<file path="src/rtl/text_pkg.sv">
// Shared constants, control codes and FSM state type for the text-mode write controller.
package text_pkg;

  localparam int unsigned COLS   = 80;
  localparam int unsigned ROWS   = 30;
  localparam int unsigned CHAR_W = 7;
  localparam int unsigned ADDR_W = 12;

  localparam logic [6:0] CH_LF = 7'h0A;
  localparam logic [6:0] CH_BS = 7'h08;
  localparam logic [6:0] CH_FF = 7'h0C;

  typedef enum logic [1:0] {
    IDLE,
    WRITE,
    CLEAR
  } state_t;

endpackage

</file>
<file path="src/rtl/text_write_ctrl_edge_pending.sv">
// Per-bit rising-edge detector feeding a sticky pending flag, cleared when served.
module edge_pending #(
  parameter int unsigned W = 3
) (
  input  logic         clk,
  input  logic         reset,
  input  logic [W-1:0] lvl,
  input  logic [W-1:0] clr,
  output logic [W-1:0] pend
);

  logic [W-1:0] lvl_q;
  logic [W-1:0] rise;

  assign rise = lvl & ~lvl_q;

  always_ff @(posedge clk) begin
    if (reset) begin
      lvl_q <= '0;
      pend  <= '0;
    end else begin
      lvl_q <= lvl;
      // A fresh edge in the same cycle as a clear is kept, not lost.
      pend  <= (pend & ~clr) | rise;
    end
  end

endmodule

</file>
<file path="src/rtl/text_write_ctrl.sv">
// Text VRAM write-port controller: CPU/button arbitration, cursor tracking and screen clear.
// Optional cursor blink enabled by defining TEXT_CURSOR_BLINK_EN.
module text_write_ctrl #(
  parameter int unsigned        COLS      = text_pkg::COLS,
  parameter int unsigned        ROWS      = text_pkg::ROWS,
  parameter int unsigned        CHAR_W    = text_pkg::CHAR_W,
  parameter logic [CHAR_W-1:0]  CLR_CHAR  = CHAR_W'('h20),
  parameter int unsigned        BLINK_DIV = 12_500_000
) (
  input  logic              clk,
  input  logic              reset,
  input  logic              cpu_valid,
  input  logic [CHAR_W-1:0] cpu_char,
  output logic              cpu_ready,
  input  logic [2:0]        btn,
  input  logic [CHAR_W-1:0] sw,
  output logic              we,
  output logic [11:0]       waddr,
  output logic [CHAR_W-1:0] wdata,
  output logic [6:0]        cur_x,
  output logic [4:0]        cur_y,
  output logic              busy,
  output logic              cursor_on
);
  import text_pkg::*;

  localparam logic [6:0]        X_MAX  = 7'(COLS - 1);
  localparam logic [4:0]        Y_MAX  = 5'(ROWS - 1);
  localparam logic [ADDR_W-1:0] A_LAST = ADDR_W'(COLS * ROWS - 1);

  state_t              state, nx_state;
  logic [6:0]          nx_x, adv_x;
  logic [4:0]          nx_y, adv_y;
  logic [ADDR_W-1:0]   addr_q, nx_addr, cur_addr;
  logic [CHAR_W-1:0]   data_q, nx_data;
  logic [2:0]          pend, pend_clr;

  edge_pending #(.W(3)) u_pend (
    .clk   (clk),
    .reset (reset),
    .lvl   (btn),
    .clr   (pend_clr),
    .pend  (pend)
  );

  assign cur_addr = ADDR_W'(cur_y) * ADDR_W'(COLS) + ADDR_W'(cur_x);
  assign adv_x    = (cur_x == X_MAX) ? '0 : cur_x + 7'd1;
  assign adv_y    = (cur_x != X_MAX) ? cur_y : (cur_y == Y_MAX) ? '0 : cur_y + 5'd1;

  always_ff @(posedge clk) begin
    if (reset) state <= IDLE;
    else       state <= nx_state;
  end

  always_comb begin
    nx_state = state;
    nx_x     = cur_x;
    nx_y     = cur_y;
    nx_addr  = addr_q;
    nx_data  = data_q;
    pend_clr = '0;
    case (state)
      IDLE: begin
        // CPU has priority; a coincident button edge stays pending.
        if (cpu_valid) begin
          if (cpu_char == CHAR_W'(CH_LF)) begin
            nx_x = '0;
            nx_y = (cur_y == Y_MAX) ? '0 : cur_y + 5'd1;
          end else if (cpu_char == CHAR_W'(CH_BS)) begin
            if (cur_x != '0) begin
              nx_x = cur_x - 7'd1;
            end else if (cur_y != '0) begin
              nx_x = X_MAX;
              nx_y = cur_y - 5'd1;
            end
          end else if (cpu_char == CHAR_W'(CH_FF)) begin
            nx_state = CLEAR;
            nx_addr  = '0;
            nx_data  = CLR_CHAR;
          end else begin
            nx_state = WRITE;
            nx_addr  = cur_addr;
            nx_data  = cpu_char;
          end
        end else if (pend[2]) begin
          pend_clr[2] = 1'b1;
          nx_state    = CLEAR;
          nx_addr     = '0;
          nx_data     = CLR_CHAR;
        end else if (pend[0]) begin
          pend_clr[0] = 1'b1;
          nx_state    = WRITE;
          nx_addr     = cur_addr;
          nx_data     = sw;
        end else if (pend[1]) begin
          pend_clr[1] = 1'b1;
          nx_x        = adv_x;
          nx_y        = adv_y;
        end
      end
      WRITE: begin
        nx_state = IDLE;
        nx_x     = adv_x;
        nx_y     = adv_y;
      end
      CLEAR: begin
        if (addr_q == A_LAST) begin
          nx_state = IDLE;
          nx_x     = '0;
          nx_y     = '0;
        end else begin
          nx_addr = addr_q + 1'b1;
        end
      end
      default: nx_state = IDLE;
    endcase
  end

  always_comb begin
    we        = (state != IDLE);
    busy      = (state == CLEAR);
    cpu_ready = (state == IDLE) && !reset;
  end

  always_ff @(posedge clk) begin
    if (reset) begin
      cur_x  <= '0;
      cur_y  <= '0;
      addr_q <= '0;
      data_q <= '0;
    end else begin
      cur_x  <= nx_x;
      cur_y  <= nx_y;
      addr_q <= nx_addr;
      data_q <= nx_data;
    end
  end

  assign waddr = addr_q;
  assign wdata = data_q;

`ifdef TEXT_CURSOR_BLINK_EN
  localparam int unsigned BW = $clog2(BLINK_DIV);

  logic [BW-1:0] blink_cnt;
  logic          blink_q;
  logic          move;

  assign move = (nx_x != cur_x) || (nx_y != cur_y);

  always_ff @(posedge clk) begin
    if (reset) begin
      blink_cnt <= '0;
      blink_q   <= 1'b1;
    end else if (move) begin
      blink_cnt <= '0;
      blink_q   <= 1'b1;
    end else if (blink_cnt == BW'(BLINK_DIV - 1)) begin
      blink_cnt <= '0;
      blink_q   <= ~blink_q;
    end else begin
      blink_cnt <= blink_cnt + 1'b1;
    end
  end

  assign cursor_on = blink_q;
`else
  logic unused_blink_div;
  assign unused_blink_div = ^BLINK_DIV;
  assign cursor_on        = 1'b1;
`endif

endmodule
</file>
<file path="config.mk">
export PLATFORM = ihp-sg13g2
export DESIGN_NAME = text_write_ctrl
export DESIGN_NICKNAME = d
export VERILOG_FILES = /design/src/rtl/text_pkg.sv /design/src/rtl/text_write_ctrl_edge_pending.sv /design/src/rtl/text_write_ctrl.sv
export SDC_FILE = /design/constraint.sdc
export NUM_CORES = 1
export LEC_CHECK = 0
export ABC_AREA = 1
export BUFFER_PORTS_ARGS = -buffer_cell sg13g2_buf_4
export CORE_ASPECT_RATIO = 0.8
export CORE_MARGIN = 20
export CORE_UTILIZATION = 37
export DETAILED_ROUTE_END_ITERATION = 8
export PLACE_DENSITY = 0.63
export SYNTH_ARGS = -nofsm -noshare
export SYNTH_HDL_FRONTEND = slang
export SYNTH_SLANG_ARGS = --single-unit
</file>
<file path="constraint.sdc">
create_clock -name clk -period 1.3 [get_ports clk]
set_input_delay 0.195 -clock clk [delete_from_list [all_inputs] [get_ports clk]]
set_output_delay 0.195 -clock clk [all_outputs]
set_load 0.02 [all_outputs]
</file>
# After elaboration in Yosys (flattened, before gate mapping)
# Index checks and enable logic that the tools add are counted.
# totals
regBits	39
elab_cells	108
# op_classes
n_addsub	6
n_mul	1
n_eq_ne	23
n_mux	52
bitwise	5
reduce_logical	14
# ops
cell	n
7-bit two-way mux	16
12-bit two-way mux	7
5-bit two-way mux	11
12-bit case mux with 2 select lines	1
7-bit by 4-bit equality test with 1-bit output, second input constant	3
7-bit case mux with 3 select lines	1
2-bit two-way mux	8
5-bit case mux with 3 select lines	1
12-bit by 1-bit adder with 12-bit output, second input constant	1
12-bit by 7-bit adder with 12-bit output	1
12-bit equality test, second input constant	1
3-bit inequality test, second input constant	4
4-bit inequality test, second input constant	3
5-bit by 3-bit multiplier with 8-bit output, second input constant	1
4-bit AND reduction	2
8-bit AND reduction	1
7-bit by 1-bit adder with 7-bit output, second input constant	1
7-bit equality test, second input constant	1
7-bit inequality test, second input constant	1
7-bit AND reduction	1
7-bit nonzero test	1
7-bit by 1-bit subtractor with 7-bit output, second input constant	1
3-bit AND	2
3-bit two-way mux	2
21 further kinds	29

# Depth between registers and ports, before layout
# Gate-level depths: netlist (run 1).
# depth
depth_word	8
mapped_depth	12

# Modules after synthesis
# From an unflattened synthesis (run 1), not the netlist that was laid out.
# unflattened
cells_unflattened	450
hier_area_um2	5446.3
# modules_own_cells
module	n_inst	cells_each	area_each_um2
text_write_ctrl	1	427	5007.2
edge_pending	1	23	439.1

# Worst setup path after synthesis (run 1)
# No wires, ideal clock.
# synth_timing
path_type	register to register
start	register cur_x[0]
end	register cur_x[2]
arrival_time_ps	1154
path_slack_ps	23
stages_incl_launch_ff	13
path_buffers	1
cell_sequence	dfrbpq_1 > nor2_2 > nand3_1 > nand2b_1 > nor2_2 > nand2_1 > inv_1 > nand3_1 > nand2_2 > buf_8 > nor2_1 > a21oi_1 > nor2_1
# synth_via
elab_chain_len	7
word_cells_on_any_way	15
cone_classes	add/sub: 2; eq/ne: 2; mux: 9; reduce/logical: 2
# synth_rtl
item	line_no	text
from (decl)	text_write_ctrl.sv:20	output logic [6:0] cur_x,
from (signal assigned)	text_write_ctrl.sv:132	cur_x <= nx_x;
7-bit by 1-bit adder with 7-bit output / 7-bit equality test (equally long branches)	text_write_ctrl.sv:47	assign adv_x = (cur_x == X_MAX) ? '0 : cur_x + 7'd1;
7-bit two-way mux	text_write_ctrl.sv:47	
7-bit two-way mux	text_write_ctrl.sv:95	end else if (pend[1]) begin
7-bit two-way mux	text_write_ctrl.sv:90	end else if (pend[0]) begin
7-bit two-way mux	text_write_ctrl.sv:85	end else if (pend[2]) begin
7-bit two-way mux	text_write_ctrl.sv:65	if (cpu_valid) begin
7-bit case mux with 3 select lines	text_write_ctrl.sv:62	case (state)
# Several ways; a longest one is shown, not always the timed one. The select of a mux whose other input is x is not followed.
# A chain may end at the register's enable or synchronous reset.

# Worst setup path after layout (run 1)
# layout_timing
start	register addr_q[6], in the netlist waddr[6]
end	register cur_x[1]
# layout_via
elab_chain_len	3
# layout_rtl
item	line_no	text
from (decl)	text_write_ctrl.sv:34	logic [ADDR_W-1:0] addr_q, nx_addr, cur_addr;
from (signal assigned)	text_write_ctrl.sv:134	addr_q <= nx_addr;
12-bit equality test	text_write_ctrl.sv:107	if (addr_q == A_LAST) begin
2-bit by 1-bit inequality test with 1-bit output (no source line)	--	
7-bit AND reduction (no source line)	--	
# Every way passes these cells.

==> results of run 1 <==
## synth_stat cells (all sizes together) (4+ instances only)
master	number	area (µm²)
nand2	78	584
nor2	63	468
inv	52	287
a21oi	44	405
o21ai	42	381
dfrbpq	39	1910
nand3	23	209
buf	15	187
nor3	15	151
a22oi	13	141
nand2b	13	118
xnor2	13	189
nand4	4	43.5
## how the worst max path moves through the flow
stage	startpoint	endpoint	slack, ns	cells after the start
6_report	waddr[6]	cur_x[1]	-0.01	11
5_1_grt	cur_x[0]	cur_x[3]	-0.10	12
4_1_cts	waddr[11]	cur_x[6]	-0.003	10
3_5_place_dp	cpu_char[0]	cur_x[6]	-0.04	12
3_3_place_gp	cpu_char[0]	waddr[11]	0.01	11
2_1_floorplan	cur_x[0]	cur_x[2]	0.02	12
## cell type report
type / count / area [µm²] / share of cell area
clock inverters: 1 / 5.44 / 0.000739
clock buffers: 9 / 131 / 0.0177
inverters: 52 / 310 / 0.0421
flip-flops and latches: 39 / 1920 / 0.261
tie cells: 40 / 290 / 0.0394
multi-input cells: 324 / 3080 / 0.418
repair buffers: 158 / 1620 / 0.221
## power by group through the flow
| stage | Sequential [mW] | Clock [mW] | Combinational, mW |
|---|---|---|---|
| 2_1_floorplan | 2.05 | 0 | 0.792 |
| 3_3_place_gp | 1.95 | 0 | 1.42 |
| 3_5_place_dp | 1.95 | 0 | 1.44 |
| 4_1_cts | 1.93 | 0.564 | 1.46 |
| 5_1_grt | 1.97 | 0.609 | 1.83 |
| 6_report | 1.95 | 0.539 | 1.67 |
## flip-flops by register name (all words and copies together) (netlist names)
register	cells
waddr	12
u_pend.pend	3
cur_x	7
state	2
wdata	7
cur_y	5
u_pend.lvl_q	3
## repair_timing
action | in CTS | in global routing
setup buffers | 1 | 25
cloned | 0 | 0
setup endpoints to repair | 4 | 23
pin swaps | 1 | 22
resized for setup | 5 | 66
## cells by family after synthesis
family / synth area share
AO/OA/AOI/OAI: 0.183
flip-flops: 0.363
buffers and inverters: 0.0900
other: 0.00138
XOR/XNOR: 0.0441
AND/OR/NAND/NOR: 0.318
## worst register-to-register path, delay by kind of cell, from the launching register on
family	cells	stage delay (ns)
and+or+nand+nor	7	0.69
DFF	1	0.19
buffers and inverters	2	0.17
AOI/OAI and AO/OA	2	0.13
## per-layer routing
layer | GRT usage | vias up | routed length (µm)
Metal1 | - | 1787 | -
Metal2 | 0.155 | 1463 | 6610
Metal3 | 0.114 | 110 | 5940
Metal4 | 0 | 2 | 555
Metal5 | 0 | - | 27
==> impl.org, run 1 <==
** Finish
- The library cell used most frequently in the layout, excluding fill and tap cells, is sg13g2_buf_1.
- Measured on the finished design, the core utilization comes to 0.542.
- Final Non-Filler Cells :: 623
- 0 antenna diodes ended up in the layout.
- Leaving out fill and tap cells, the most frequent cells in the layout are sg13g2_buf_1, sg13g2_buf_4, sg13g2_nand2_1.
- In the final layout, the share of cells above drive strength 1 is 0.238.
- After the last flow step, the layout net total stands at 644.
- Final instance area :: 7360 µm²
- Final-layout fill cell count :: 834
- From synthesis to final layout, the design area changed by 39.8%.

** Logic synthesis
- Count of mapped cells out of synthesis :: 431
- The mapped netlist covers 5260 µm².
- Ys flop type :: sg13g2_dfrbpq_1
- Flip-flop and latch count after synthesis :: 39
- Of the synthesized area, sequential elements account for 0.363.
- The synthesized netlist contains 29 unique library cells.
- A synthesized cell averages 12.2 µm².
- Synth warnings :: 1

** Global route
- Global-route usage over all layers :: 0.0662
- The first global-routing pass estimated 19.7 mm of wire.
- Antenna violations before repair :: 0
- The number of global-route vias before repair is 3,352.
- Entering global routing, the biggest net connects 9 pins.
- Summed over all layers, the global routing overflow is 0.

** Clock network
- In this run the clock root is driven by a sg13g2_buf_4.
- Later-pin clock latency in the skew report :: 0.23 ns
- Maximum level of the CTS H-tree :: 3
- Buffers inserted during clock tree synthesis total 9.
- Number of sinks handled by clock tree synthesis :: 39
- For this design, the CTS-stage hold fixing added 0 buffers.
- The clock passes through at most 2 buffers.
- Reg clk slew, reported paths :: 0.05 ns
- TritonCTS clock tree :: built

** Power and ir drop
- Peak ir drop on the vdd network :: 0.0191 V
- The share of total power dissipated in sequential elements is 0.470.
- Final Total Pwr :: 4.16 mW
- Switching part of the total :: 0.318
- Power spread over the standard cell area amounts to 565 nW/µm².
- The share of total power dissipated in combinational logic is 0.401.
- In this run the static leakage power is 420 nW.
- Relative contribution of the clock network to total power :: 0.130
- Summed over all nets, the switching power comes to 1.32 mW.
- The internal power of the cells totals 2.84 mW.

** Timing
- The number of max-fanout violations in the final report came to 0.
- Peak Freq :: 762 MHz
- Max_slew headroom :: 0.920
- On the final layout, the worst hold slack is 0.120 ns.
- Maximum clock skew at final layout :: 0.00669 ns
- Least-Margin Pin Slew :: 0.200 ns
- Setup slack on the critical path of the routed design comes to -0.0118 ns.
- Number of hold violations in the final report :: 0
- Post-layout minimum cycle time :: 1.31 ns
- Total negative setup slack :: -0.0177 ns
- The count of final max-slew check failures came to 0.
- Setup violations remaining at the end of the flow were counted as 2.
- Unrepaired setup endpoints after global routing :: yes
- Final cycle utilization of the critical path :: 1.01

** Floorplanning
- Die Footprint :: 25,400 µm²
- Floorplan row count :: 27
- Placeable core region :: 13,600 µm²
- Die height :: 147 µm
- The initial utilization of the core area, before any placement, comes to 0.388.
- 55 I/O pins were placed.
- For this floorplan the total number of well-tap instances is 0.
- Die X :: 173 µm

** Setup path
- The critical path goes through inv_2 > nor4_2 > nand3_1 > nand2_2 > nand2_2 > a21oi_2 > nand2_2 > buf_2 > nor2_2 > a21oi_2 > nor2_2.
- In this design, the critical path's most frequently occurring cell is sg13g2_nand2_2.
- CP Data Arrival Time :: 1.42 ns
- Buffers & Inverters on Critical Path :: 2
- The worst setup path is launched from a flip-flop.
- Worst-case reg-to-reg path depth :: 11
- Top Family by Delay on Critical Path :: simple AND/OR/NAND/NOR gates
- Capturing element type of the critical path :: flip-flop
- In this run the register-to-register setup slack is -0.01 ns.
- Crit Reg-Reg Startpoint :: waddr[6]
- Largest stage delay on the critical path :: 0.19 ns
- For this design, the slowest cell found on the critical path is sg13g2_dfrbpq_1.
- The endpoint identified for the worst register-to-register timing path is cur_x[1].
- The worst setup path is of the reg2reg kind.
- Critical path peak fanout :: 7
- Required @ worst endpoint :: 1.41 ns

** Detailed routing
- Summing over every cut layer, the via total after detailed routing is 3,362.
- Summed over all layers, the routed wires come to 13.1 mm.
- Post-route ant nets :: 0
- Dividing the detail-routed wire length by the instance count gives 21.1 µm.
- DRC violation count after routing :: 0
- Using the TritonRoute via totals, the vias-per-cell ratio works out to 5.40.
- Number of violations reported at the end of detailed-routing iteration 0 :: 177
- For this run, the detailed router's first-pass iteration total came to 4.

** Hold path
- Counting instances, the worst hold path has a depth of 2.
- In this run the most critical hold path is launched from btn[0].
- The min-delay analysis places its worst path in the category in2reg.
- The worst hold path terminates at u_pend.lvl_q[0].

** Placed design
- Number of input and output port buffers inserted :: 53
- Before CTS, the worst setup slack after placement is -0.0417 ns.
- Once placement finished, the instance area stood at 6740 µm².
- Detailed placer's ending HPWL :: 10.3 mm
- Total placed cells including tap cells :: 587
- Last weighted congestion value of the routability-driven placer :: 0.508

** Status
- The checks that failed: negative setup slack.
- Result of the run :: finished with violations

** Flow run
- Max-cap violation count :: 0
(Power assumes the default switching activity.)
==> inputs of run 2 (changes only) <==
SYNTH_HIERARCHICAL = 1   (was unset)
==> run 2 against run 1 <==
Net effect: count of clock-buffer cells in the layout is the same; sequential cell count is the same; via count grew 0.36%; largest cell class unchanged; synthesized area grew 3.5%; synthesized cell count grew 4.4%; hold slack lost 0.0044 ns; clock skew grew 0.0028 ns; non-clock buffer count shrank 9; the run still ends with negative setup slack unresolved.
==> impl.org, run 2 <==
** Logic synthesis
- Count of mapped cells out of synthesis :: 450 (+4.4%)
- Cells taking the most area after synthesis :: sg13g2_dfrbpq_1, sg13g2_nand2_1, sg13g2_nor2_1
- The number of synthesized register bits came to 39 (unchanged).
- The sequential cell area fraction in the yosys report is 0.351 (-0.0122).
- The number of warnings issued by yosys was 4 (+3).
- Top-area cell type share of the netlist area :: 0.351 (-0.0122)
- Avg Cell Area, Syn :: 12.1 µm² (-0.89%)
- The count of distinct cell types in the synthesized netlist was 31 (+6.9%).
- Among all flip-flop cells after synthesis, the most frequent one is sg13g2_dfrbpq_1.
- Count leader, synth :: sg13g2_nand2_1
- Summed over all instances, the cell type with the most area after synthesis is sg13g2_dfrbpq_1.
- Cell Area, Synth :: 5450 µm² (+3.5%)
- Counting instances in the post-synthesis netlist gives the leading cell types as sg13g2_nand2_1, sg13g2_inv_1, sg13g2_nor2_1, sg13g2_o21ai_1, sg13g2_a21oi_1.

** Setup path
- The arrival time at the worst endpoint is 1.48 ns (+0.06 ns).
- Crit start category :: flip-flop
- Sequence of cells on the critical path :: nor2_2 > nand2_2 > nor2_2 > nand2_2 > nor2_2 > nand2_2 > o21ai_1 > nor2b_2 > o21ai_1 > nor2_1
- Max stage delay cell, worst path :: sg13g2_nor2b_2
- The largest stage delay on the critical path is 0.25 ns (+0.06 ns).
- Required @ worst endpoint :: 1.41 ns (about the same)
- The maximum fanout count along the critical path came to 6 (-1).
- Worst-case reg-to-reg path depth :: 10 (-1)
- Capturing element type of the critical path :: flip-flop
- Reg-to-reg endpoint :: cur_y[1]
- The worst reg-to-reg setup slack was -0.07 ns (-0.05 ns).
- Crit Reg-Reg Startpoint :: cur_x[1]
- Top Family by Delay on Critical Path :: simple AND/OR/NAND/NOR gates
- The count of buffer and inverter cells on the critical path was 0 (-2).
- The critical path in this run is classified as reg2reg.

** Timing
- Setup repair after global routing could not meet its margin everywhere.
- Max_slew headroom :: 0.912 (-0.00856)
- Final count of pins violating max slew :: 0 (unchanged)
- The worst-case setup margin in the final layout is -0.0668 ns (-0.0550 ns).
- Number of hold violations in the final report :: 0 (unchanged)
- The fraction of the cycle the final worst path needs was 1.05 (+0.0423).
- Least-Margin Pin Slew :: 0.222 ns (+0.0215 ns)
- Max-fanout violation count :: 0 (unchanged)
- Hold Worst Slack :: 0.116 ns (-0.00443 ns)
- The final-report setup violation count is 11 (+9).
- Post-layout minimum cycle time :: 1.37 ns (+0.0550 ns)
- The highest achievable clock rate was 732 MHz (-4.0%).
- Maximum clock skew at final layout :: 0.00945 ns (+0.00277 ns)

** Power and ir drop
- The internal cell power came to 2.99 mW (+5.4%).
- Final Total Pwr :: 4.51 mW (+8.5%)
- Leakage power :: 466 nW (+11%)
- The total net switching power is 1.52 mW (+15%).
- Sequential group share of total power :: 0.449 (-0.021)
- The power per unit of standard cell area was 607 nW/µm² (+7.3%).
- Switching part of the total :: 0.338 (+0.0192)
- Gate power share :: 0.427 (+0.026)
- Relative contribution of the clock network to total power :: 0.124 (-0.006)
- Peak ir drop on the vdd network :: 0.0186 V (-2.7%)

** Detailed routing
- DRT Pass-1 Iters :: 4 (unchanged)
- The number of vias per cell came to 5.31 (-1.5%).
- DRC violation count after routing :: 0 (unchanged)
- The routed length per instance was 20.6 µm (-2.1%).
- Number of violations reported at the end of detailed-routing iteration 0 :: 196 (+11%)
- The total number of vias was 3,374 (+0.36%).
- The post-detailed-route count of antenna-violating nets is 0 (unchanged).
- Routed Wire Length :: 13.1 mm (-0.18%)

** Placed design
- The weighted congestion at the end of routability-driven global placement was 0.493 (-2.8%).
- The detailed placer's ending HPWL came to 10.4 mm (+1.2%).
- The count of buffers from port buffering is 53 (unchanged).
- Total placed cells including tap cells :: 603 (+2.7%)
- The setup slack at placement was -0.0495 ns (-0.00780 ns).

** Finish
- Largest register FFs :: 12 (unchanged)
- In the layout the commonest cells are sg13g2_buf_1, sg13g2_buf_4, sg13g2_nand2_1.
- The count of antenna diodes in the layout was 0 (unchanged).
- Leaving out fill and tap cells, the most frequent cell in the layout is sg13g2_buf_1.
- Utilization after layout :: 0.519 (-0.0231)
- Final Non-Filler Cells :: 635 (+1.9%)
- Share of final-layout standard cells stronger than drive strength 1 :: 0.236 (-0.00134)
- Relative to the synthesized area, the layout overhead comes to 36.6%.
- Layout net count :: 656 (+1.9%)

** Clock network
- Number of buffers inserted for hold repair after clock tree synthesis :: 0 (unchanged)
- The number of buffers on the longest clock path is 2 (unchanged).
- TritonCTS built the clock tree.
- Number of clock buffers inserted by TritonCTS :: 9 (unchanged)
- CTS Root Cell :: sg13g2_buf_4
- Maximum level of the CTS H-tree :: 3 (unchanged)
- The clock net sink count is 39 (unchanged).
- The clock transition at the registers of the reported paths was 0.04 ns (about the same).
- Later-pin clock latency in the skew report :: 0.23 ns (about the same)

** Floorplanning
- Tapcell Cnt :: 0 (unchanged)
- The area of the die was 26,100 µm² (+2.6%).
- The vertical extent of the die is 149 µm (+1.3%).
- Die X :: 176 µm (+1.3%)
- Floorplan row count :: 28 (+3.7%)
- Effective utilization at floorplan :: 0.380 (-0.00769)
- Placeable core region :: 14,300 µm² (+5.6%)
- I/O Pins :: 55 (unchanged)

** Status
- Violated checks :: negative setup slack
- Result of the run :: finished with violations

** Flow run
- Max-cap violation count :: 0 (unchanged)

** Global route
- The first-pass GRT wire length was 20.4 mm (+3.5%).
- The initial antenna violation count came to 0 (unchanged).
- The number of global-route vias before repair came to 3,304 (-1.4%).
- Remaining Overflow, GRT :: 0 (unchanged)
- The overall track demand over capacity in global routing came to 0.0679 (+0.00168).
- The largest net degree at the start of global routing came to 9 (unchanged).

** Hold path
- The hold path depth came to 2 (unchanged).
- The min-delay analysis places its worst path in the category in2reg.
- Critical hold path startpoint :: btn[2]
- End point of the most critical hold path :: u_pend/lvl_q[2]
[run 2: cell types whose count changed after synthesis, sizes merged, moves of 3 or more]
| cell | before | now |
|---|---|---|
| nand2 | 78 | 81 |
| nor2b | 3 | 9 |
| nand3b | 1 | 6 |
| nor3 | 15 | 19 |
| nand2b | 13 | 7 |
| buf | 15 | 12 |
| inv | 52 | 66 |
[run 2: cells by family (layout without fill, tap and decap cells)]
logic type | count (synthesis) | after routing | share of synthesized area
AND/OR/NAND/NOR | 212 | 212 | 0.328
AO/OA/AOI/OAI | 102 | 102 | 0.177
buffers and inverters | 78 | 225 | 0.0963
flip-flops | 39 | 39 | 0.351
XOR/XNOR | 17 | 17 | 0.0453
other | 2 | 40 | 0.00267
[run 2: how the worst max path moves through the flow]
stage	from	end	slack [ns]	depth (start not counted)
finish	cur_x[1]	cur_y[1]	-0.07	10
global route	waddr[0]	waddr[11]	-0.12	9
CTS	waddr[11]	cur_x[1]	-0.004	10
detailed placement	cpu_char[0]	cur_y[3]	-0.05	12
global placement	cpu_char[0]	cur_x[3]	-0.01	12
floorplan	cur_x[2]	cur_y[3]	0.03	11
[run 2: final cells by class]
cell class	instances	area [µm²]
Tie cell	40	290
Multi-Input combinational cell	331	3150
Inverter	66	396
Clock buffer	9	131
Sequential cell	39	1930
Fill cell	868	6890
Clock inverter	1	5.44
Timing Repair Buffer	149	1540
[run 2: timing repair]
action,in CTS,in global routing
setup endpoints to repair,20,25
resized for setup,6,58
pin swaps,6,23
cloned,0,0
setup buffers,3,19
[run 2: layer usage]
layer,up-vias,global-route usage,routed length (µm)
Metal5,-,0,2
Metal4,2,0,392
Metal3,84,0.107,5660
Metal2,1464,0.173,7050
Metal1,1824,-,-
[run 2: power by group through the flow]
stage	combinational [mW]	sequential (mW)	clock, mW
2_1_floorplan	0.963	2.13	0
3_3_place_gp	1.71	2.02	0
5_1_grt	2.13	2.04	0.637
3_5_place_dp	1.74	2.03	0
6_report	1.93	2.03	0.561
4_1_cts	1.76	2.01	0.583
[run 2: through the flow]
step           TNS (ns)  area (µm²)
3_3_place_gp    -0.0244        6890
4_1_cts        -0.00440        7070
6_report         -0.311        7440
2_1_floorplan         0        5720
5_1_grt           -1.95        7440
3_5_place_dp     -0.294        6890
==> inputs of run 3 (changes only) <==
CORE_UTILIZATION = 52   (was 37)
PLACE_DENSITY = 0.83   (was 0.63)
==> run 3 against run 2 <==
Net effect: the run still ends with negative setup slack unresolved; worst setup slack gained 0.031 ns; sequential cell count unchanged; first-iteration DRC count rose by 22%; register-to-register slack improved by 0.03 ns; critical path depth up 1; count of clock-buffer cells in the layout stayed put; sequential share of layout area grew 1.1 points; core utilization is 20 points higher; wire length fell by 1.7%; largest cell class unchanged.
==> impl.org, run 3 (synthesis results as in run 2) <==
** Status
- Result of the run :: finished with violations
- Violated checks :: negative setup slack

** Timing
- Maximum clock skew at final layout :: 0.00705 ns (-0.00240 ns)
- Max-fanout violation count :: 0 (unchanged)
- Post-route worst setup slack :: -0.0356 ns (+0.0311 ns)
- The count of final max-slew check failures is 0 (unchanged).
- Setup Viol. Count Final :: 15 (+4)
- Post-layout minimum cycle time :: 1.34 ns (-0.0311 ns)
- The fraction of the cycle the final worst path needs was 1.03 (-0.0239).
- Setup repair after global routing could not meet its margin everywhere.
- Least-Margin Pin Slew :: 0.229 ns (+0.00705 ns)
- Number of hold violations in the final report :: 0 (unchanged)
- The highest achievable clock rate came to 749 MHz (+2.3%).
- Max_slew headroom :: 0.909 (-0.00281)
- The final total negative setup slack is -0.334 ns (-0.0224 ns).

** Floorplanning
- Placeable core region :: 9930 µm² (-31%)
- The area of the die is 20,300 µm² (-22%).
- The starting utilization of the core area is 0.548 (+0.168).
- Die height :: 132 µm (-11%)
- I/O Pins :: 55 (unchanged)
- Tapcell Cnt :: 0 (unchanged)
- Floorplan row count :: 23 (-18%)
- The width of the chip came to 154 µm (-12%).

** Setup path
- Max stage delay cell, worst path :: sg13g2_dfrbpq_2
- By startpoint and endpoint, the worst setup path is classified as reg2reg.
- Largest stage delay on the critical path :: 0.19 ns (-0.06 ns)
- Required @ worst endpoint :: 1.42 ns (about the same)
- Capturing element type of the critical path :: flip-flop
- Crit start category :: flip-flop
- Cell with the most instances on the worst path :: sg13g2_nand2_2
- The critical path goes through nand2_2 > nor3_2 > buf_1 > inv_2 > o21ai_1 > nand2_2 > a21oi_2 > nand2_2 > inv_4 > buf_1 > a21oi_2.
- CP Data Arrival Time :: 1.45 ns (-0.03 ns)
- The count of buffer and inverter cells on the critical path was 4 (+4).
- Critical path peak fanout :: 8 (+2)
- Top Family by Delay on Critical Path :: simple AND/OR/NAND/NOR gates

** Detailed routing
- The sum of routed wire length over all layers was 12.9 mm (-1.7%).
- Routed via count :: 3,419 (+1.3%)
- The routed length per instance was 21.0 µm (+1.8%).
- The count of unresolved DRC violations after routing was 0 (unchanged).
- Post-route ant nets :: 0 (unchanged)
- The number of vias per cell came to 5.58 (+5.0%).
- Number of violations reported at the end of detailed-routing iteration 0 :: 239 (+22%)
- The number of optimization iterations in the first detailed-route pass was 4 (unchanged).

** Finish
- The flip-flop count of the largest register after layout is 12 (unchanged).
- Final Non-Filler Cells :: 613 (-3.5%)
- Share of final-layout standard cells stronger than drive strength 1 :: 0.202 (-0.0339)
- Area growth syn-to-layout :: 30.9%
- The post-route core utilization came to 0.718 (+0.199).
- In the layout the commonest cells are sg13g2_nand2_1, sg13g2_buf_1, sg13g2_buf_4.
- The count of antenna diodes in the layout is 0 (unchanged).
- Layout net count :: 634 (-3.4%)
- The number of fill cells was 532 (-39%).

** Global route
- Remaining Overflow, GRT :: 0 (unchanged)
- The number of global-route vias before repair is 3,349 (+1.4%).
- The overall track demand over capacity in global routing came to 0.0858 (+0.0179).
- The first-pass GRT wire length came to 20.3 mm (-0.43%).
- The initial antenna violation count is 0 (unchanged).
- Largest net degree at the start of global routing :: 9 (unchanged)

** Clock network
- The tree is rooted in a sg13g2_buf_4.
- Number of sinks handled by clock tree synthesis :: 39 (unchanged)
- Maximum level of the CTS H-tree :: 3 (unchanged)
- Number of clock buffers inserted by TritonCTS :: 9 (unchanged)
- The number of buffers on the longest clock path is 2 (unchanged).
- The number of hold buffers added after cts is 0 (unchanged).
- Reg clk slew, reported paths :: 0.04 ns (about the same)
- TritonCTS built the clock tree.
- The clock latency of the later-clocked register in the worst-skew pair was 0.23 ns (about the same).

** Flow run
- Max-cap violation count :: 0 (unchanged)

** Placed design
- The setup slack at placement was -0.0334 ns (+0.0162 ns).
- Total placed cells including tap cells :: 590 (-2.2%)
- Detailed placer's ending HPWL :: 10.5 mm (+1.2%)
- Last weighted congestion value of the routability-driven placer :: 0.516 (+4.5%)
- The count of buffers from port buffering is 53 (unchanged).

** Hold path
- Hold/Removal Path Class :: in2reg

** Power and ir drop
- Leakage power :: 210 nW (-55%)
- Peak ir drop on the vdd network :: 0.00815 V (-56%)
- The power per unit of standard cell area was 606 nW/µm² (about the same).
- Final Total Pwr :: 4.32 mW (-4.2%)
-- run 3: layer usage --
metal,vias to the layer above,global-route usage,wire [µm]
Metal1,1777,-,-
Metal2,1498,0.222,6760
Metal3,142,0.129,5300
Metal4,2,0.00247,803
Metal5,-,0,17
-- run 3: final timing paths --
check	start	to	slack, ns	cells after the start
max	waddr[0]	cur_x[4]	-0.04	11
min reg2reg	u_pend/pend[0]	u_pend/pend[0]	0.32	2
max reg2reg	waddr[0]	cur_x[4]	-0.04	11
min	btn[0]	u_pend/lvl_q[0]	0.12	2
-- run 3: power by group --
| part | switching [mW] | internal (mW) | total (mW) |
|---|---|---|---|
| Combinational | 1.04 | 0.725 | 1.76 |
| Sequential | 0.122 | 1.91 | 2.03 |
| Clock | 0.272 | 0.256 | 0.528 |
| Total | 1.43 | 2.89 | 4.32 |
-- run 3: layout make-up --
cell class              count  area [µm²]  share of cell area
clock buffers               9         131              0.0183
clock inverters             1        5.44            0.000763
flip-flops and latches     39        1930               0.271
tie cells                  40         290              0.0407
multi-input cells         331        3070               0.430
inverters                  66         383              0.0537
repair buffers            127        1330               0.186
-- run 3: worst reg2reg max path, stage by stage (launching register included) --
cell and delay [ns]:
sg13g2_dfrbpq_2 0.19, sg13g2_nand2_2 0.08, sg13g2_nor3_2 0.12, sg13g2_buf_1 0.10, sg13g2_inv_2 0.04, sg13g2_o21ai_1 0.13
sg13g2_nand2_2 0.09, sg13g2_a21oi_2 0.09, sg13g2_nand2_2 0.16, sg13g2_inv_4 0.08, sg13g2_buf_1 0.09, sg13g2_a21oi_2 0.05
-- run 3: repair_timing --
action / in CTS / in global routing
setup buffers: 3 / 10
gates resized for setup: 3 / 31
setup endpoints to repair: 7 / 25
pin swaps: 3 / 14
-- run 3: per-stage QoR --
| step | hold WS [ns] | instance area, µm² |
|---|---|---|
| 2_1_floorplan | 0.248 | 5720 |
| 3_3_place_gp | 0.290 | 6800 |
| 3_5_place_dp | 0.306 | 6800 |
| 4_1_cts | 0.114 | 6960 |
| 5_1_grt | 0.102 | 7130 |
| 6_report | 0.121 | 7130 |
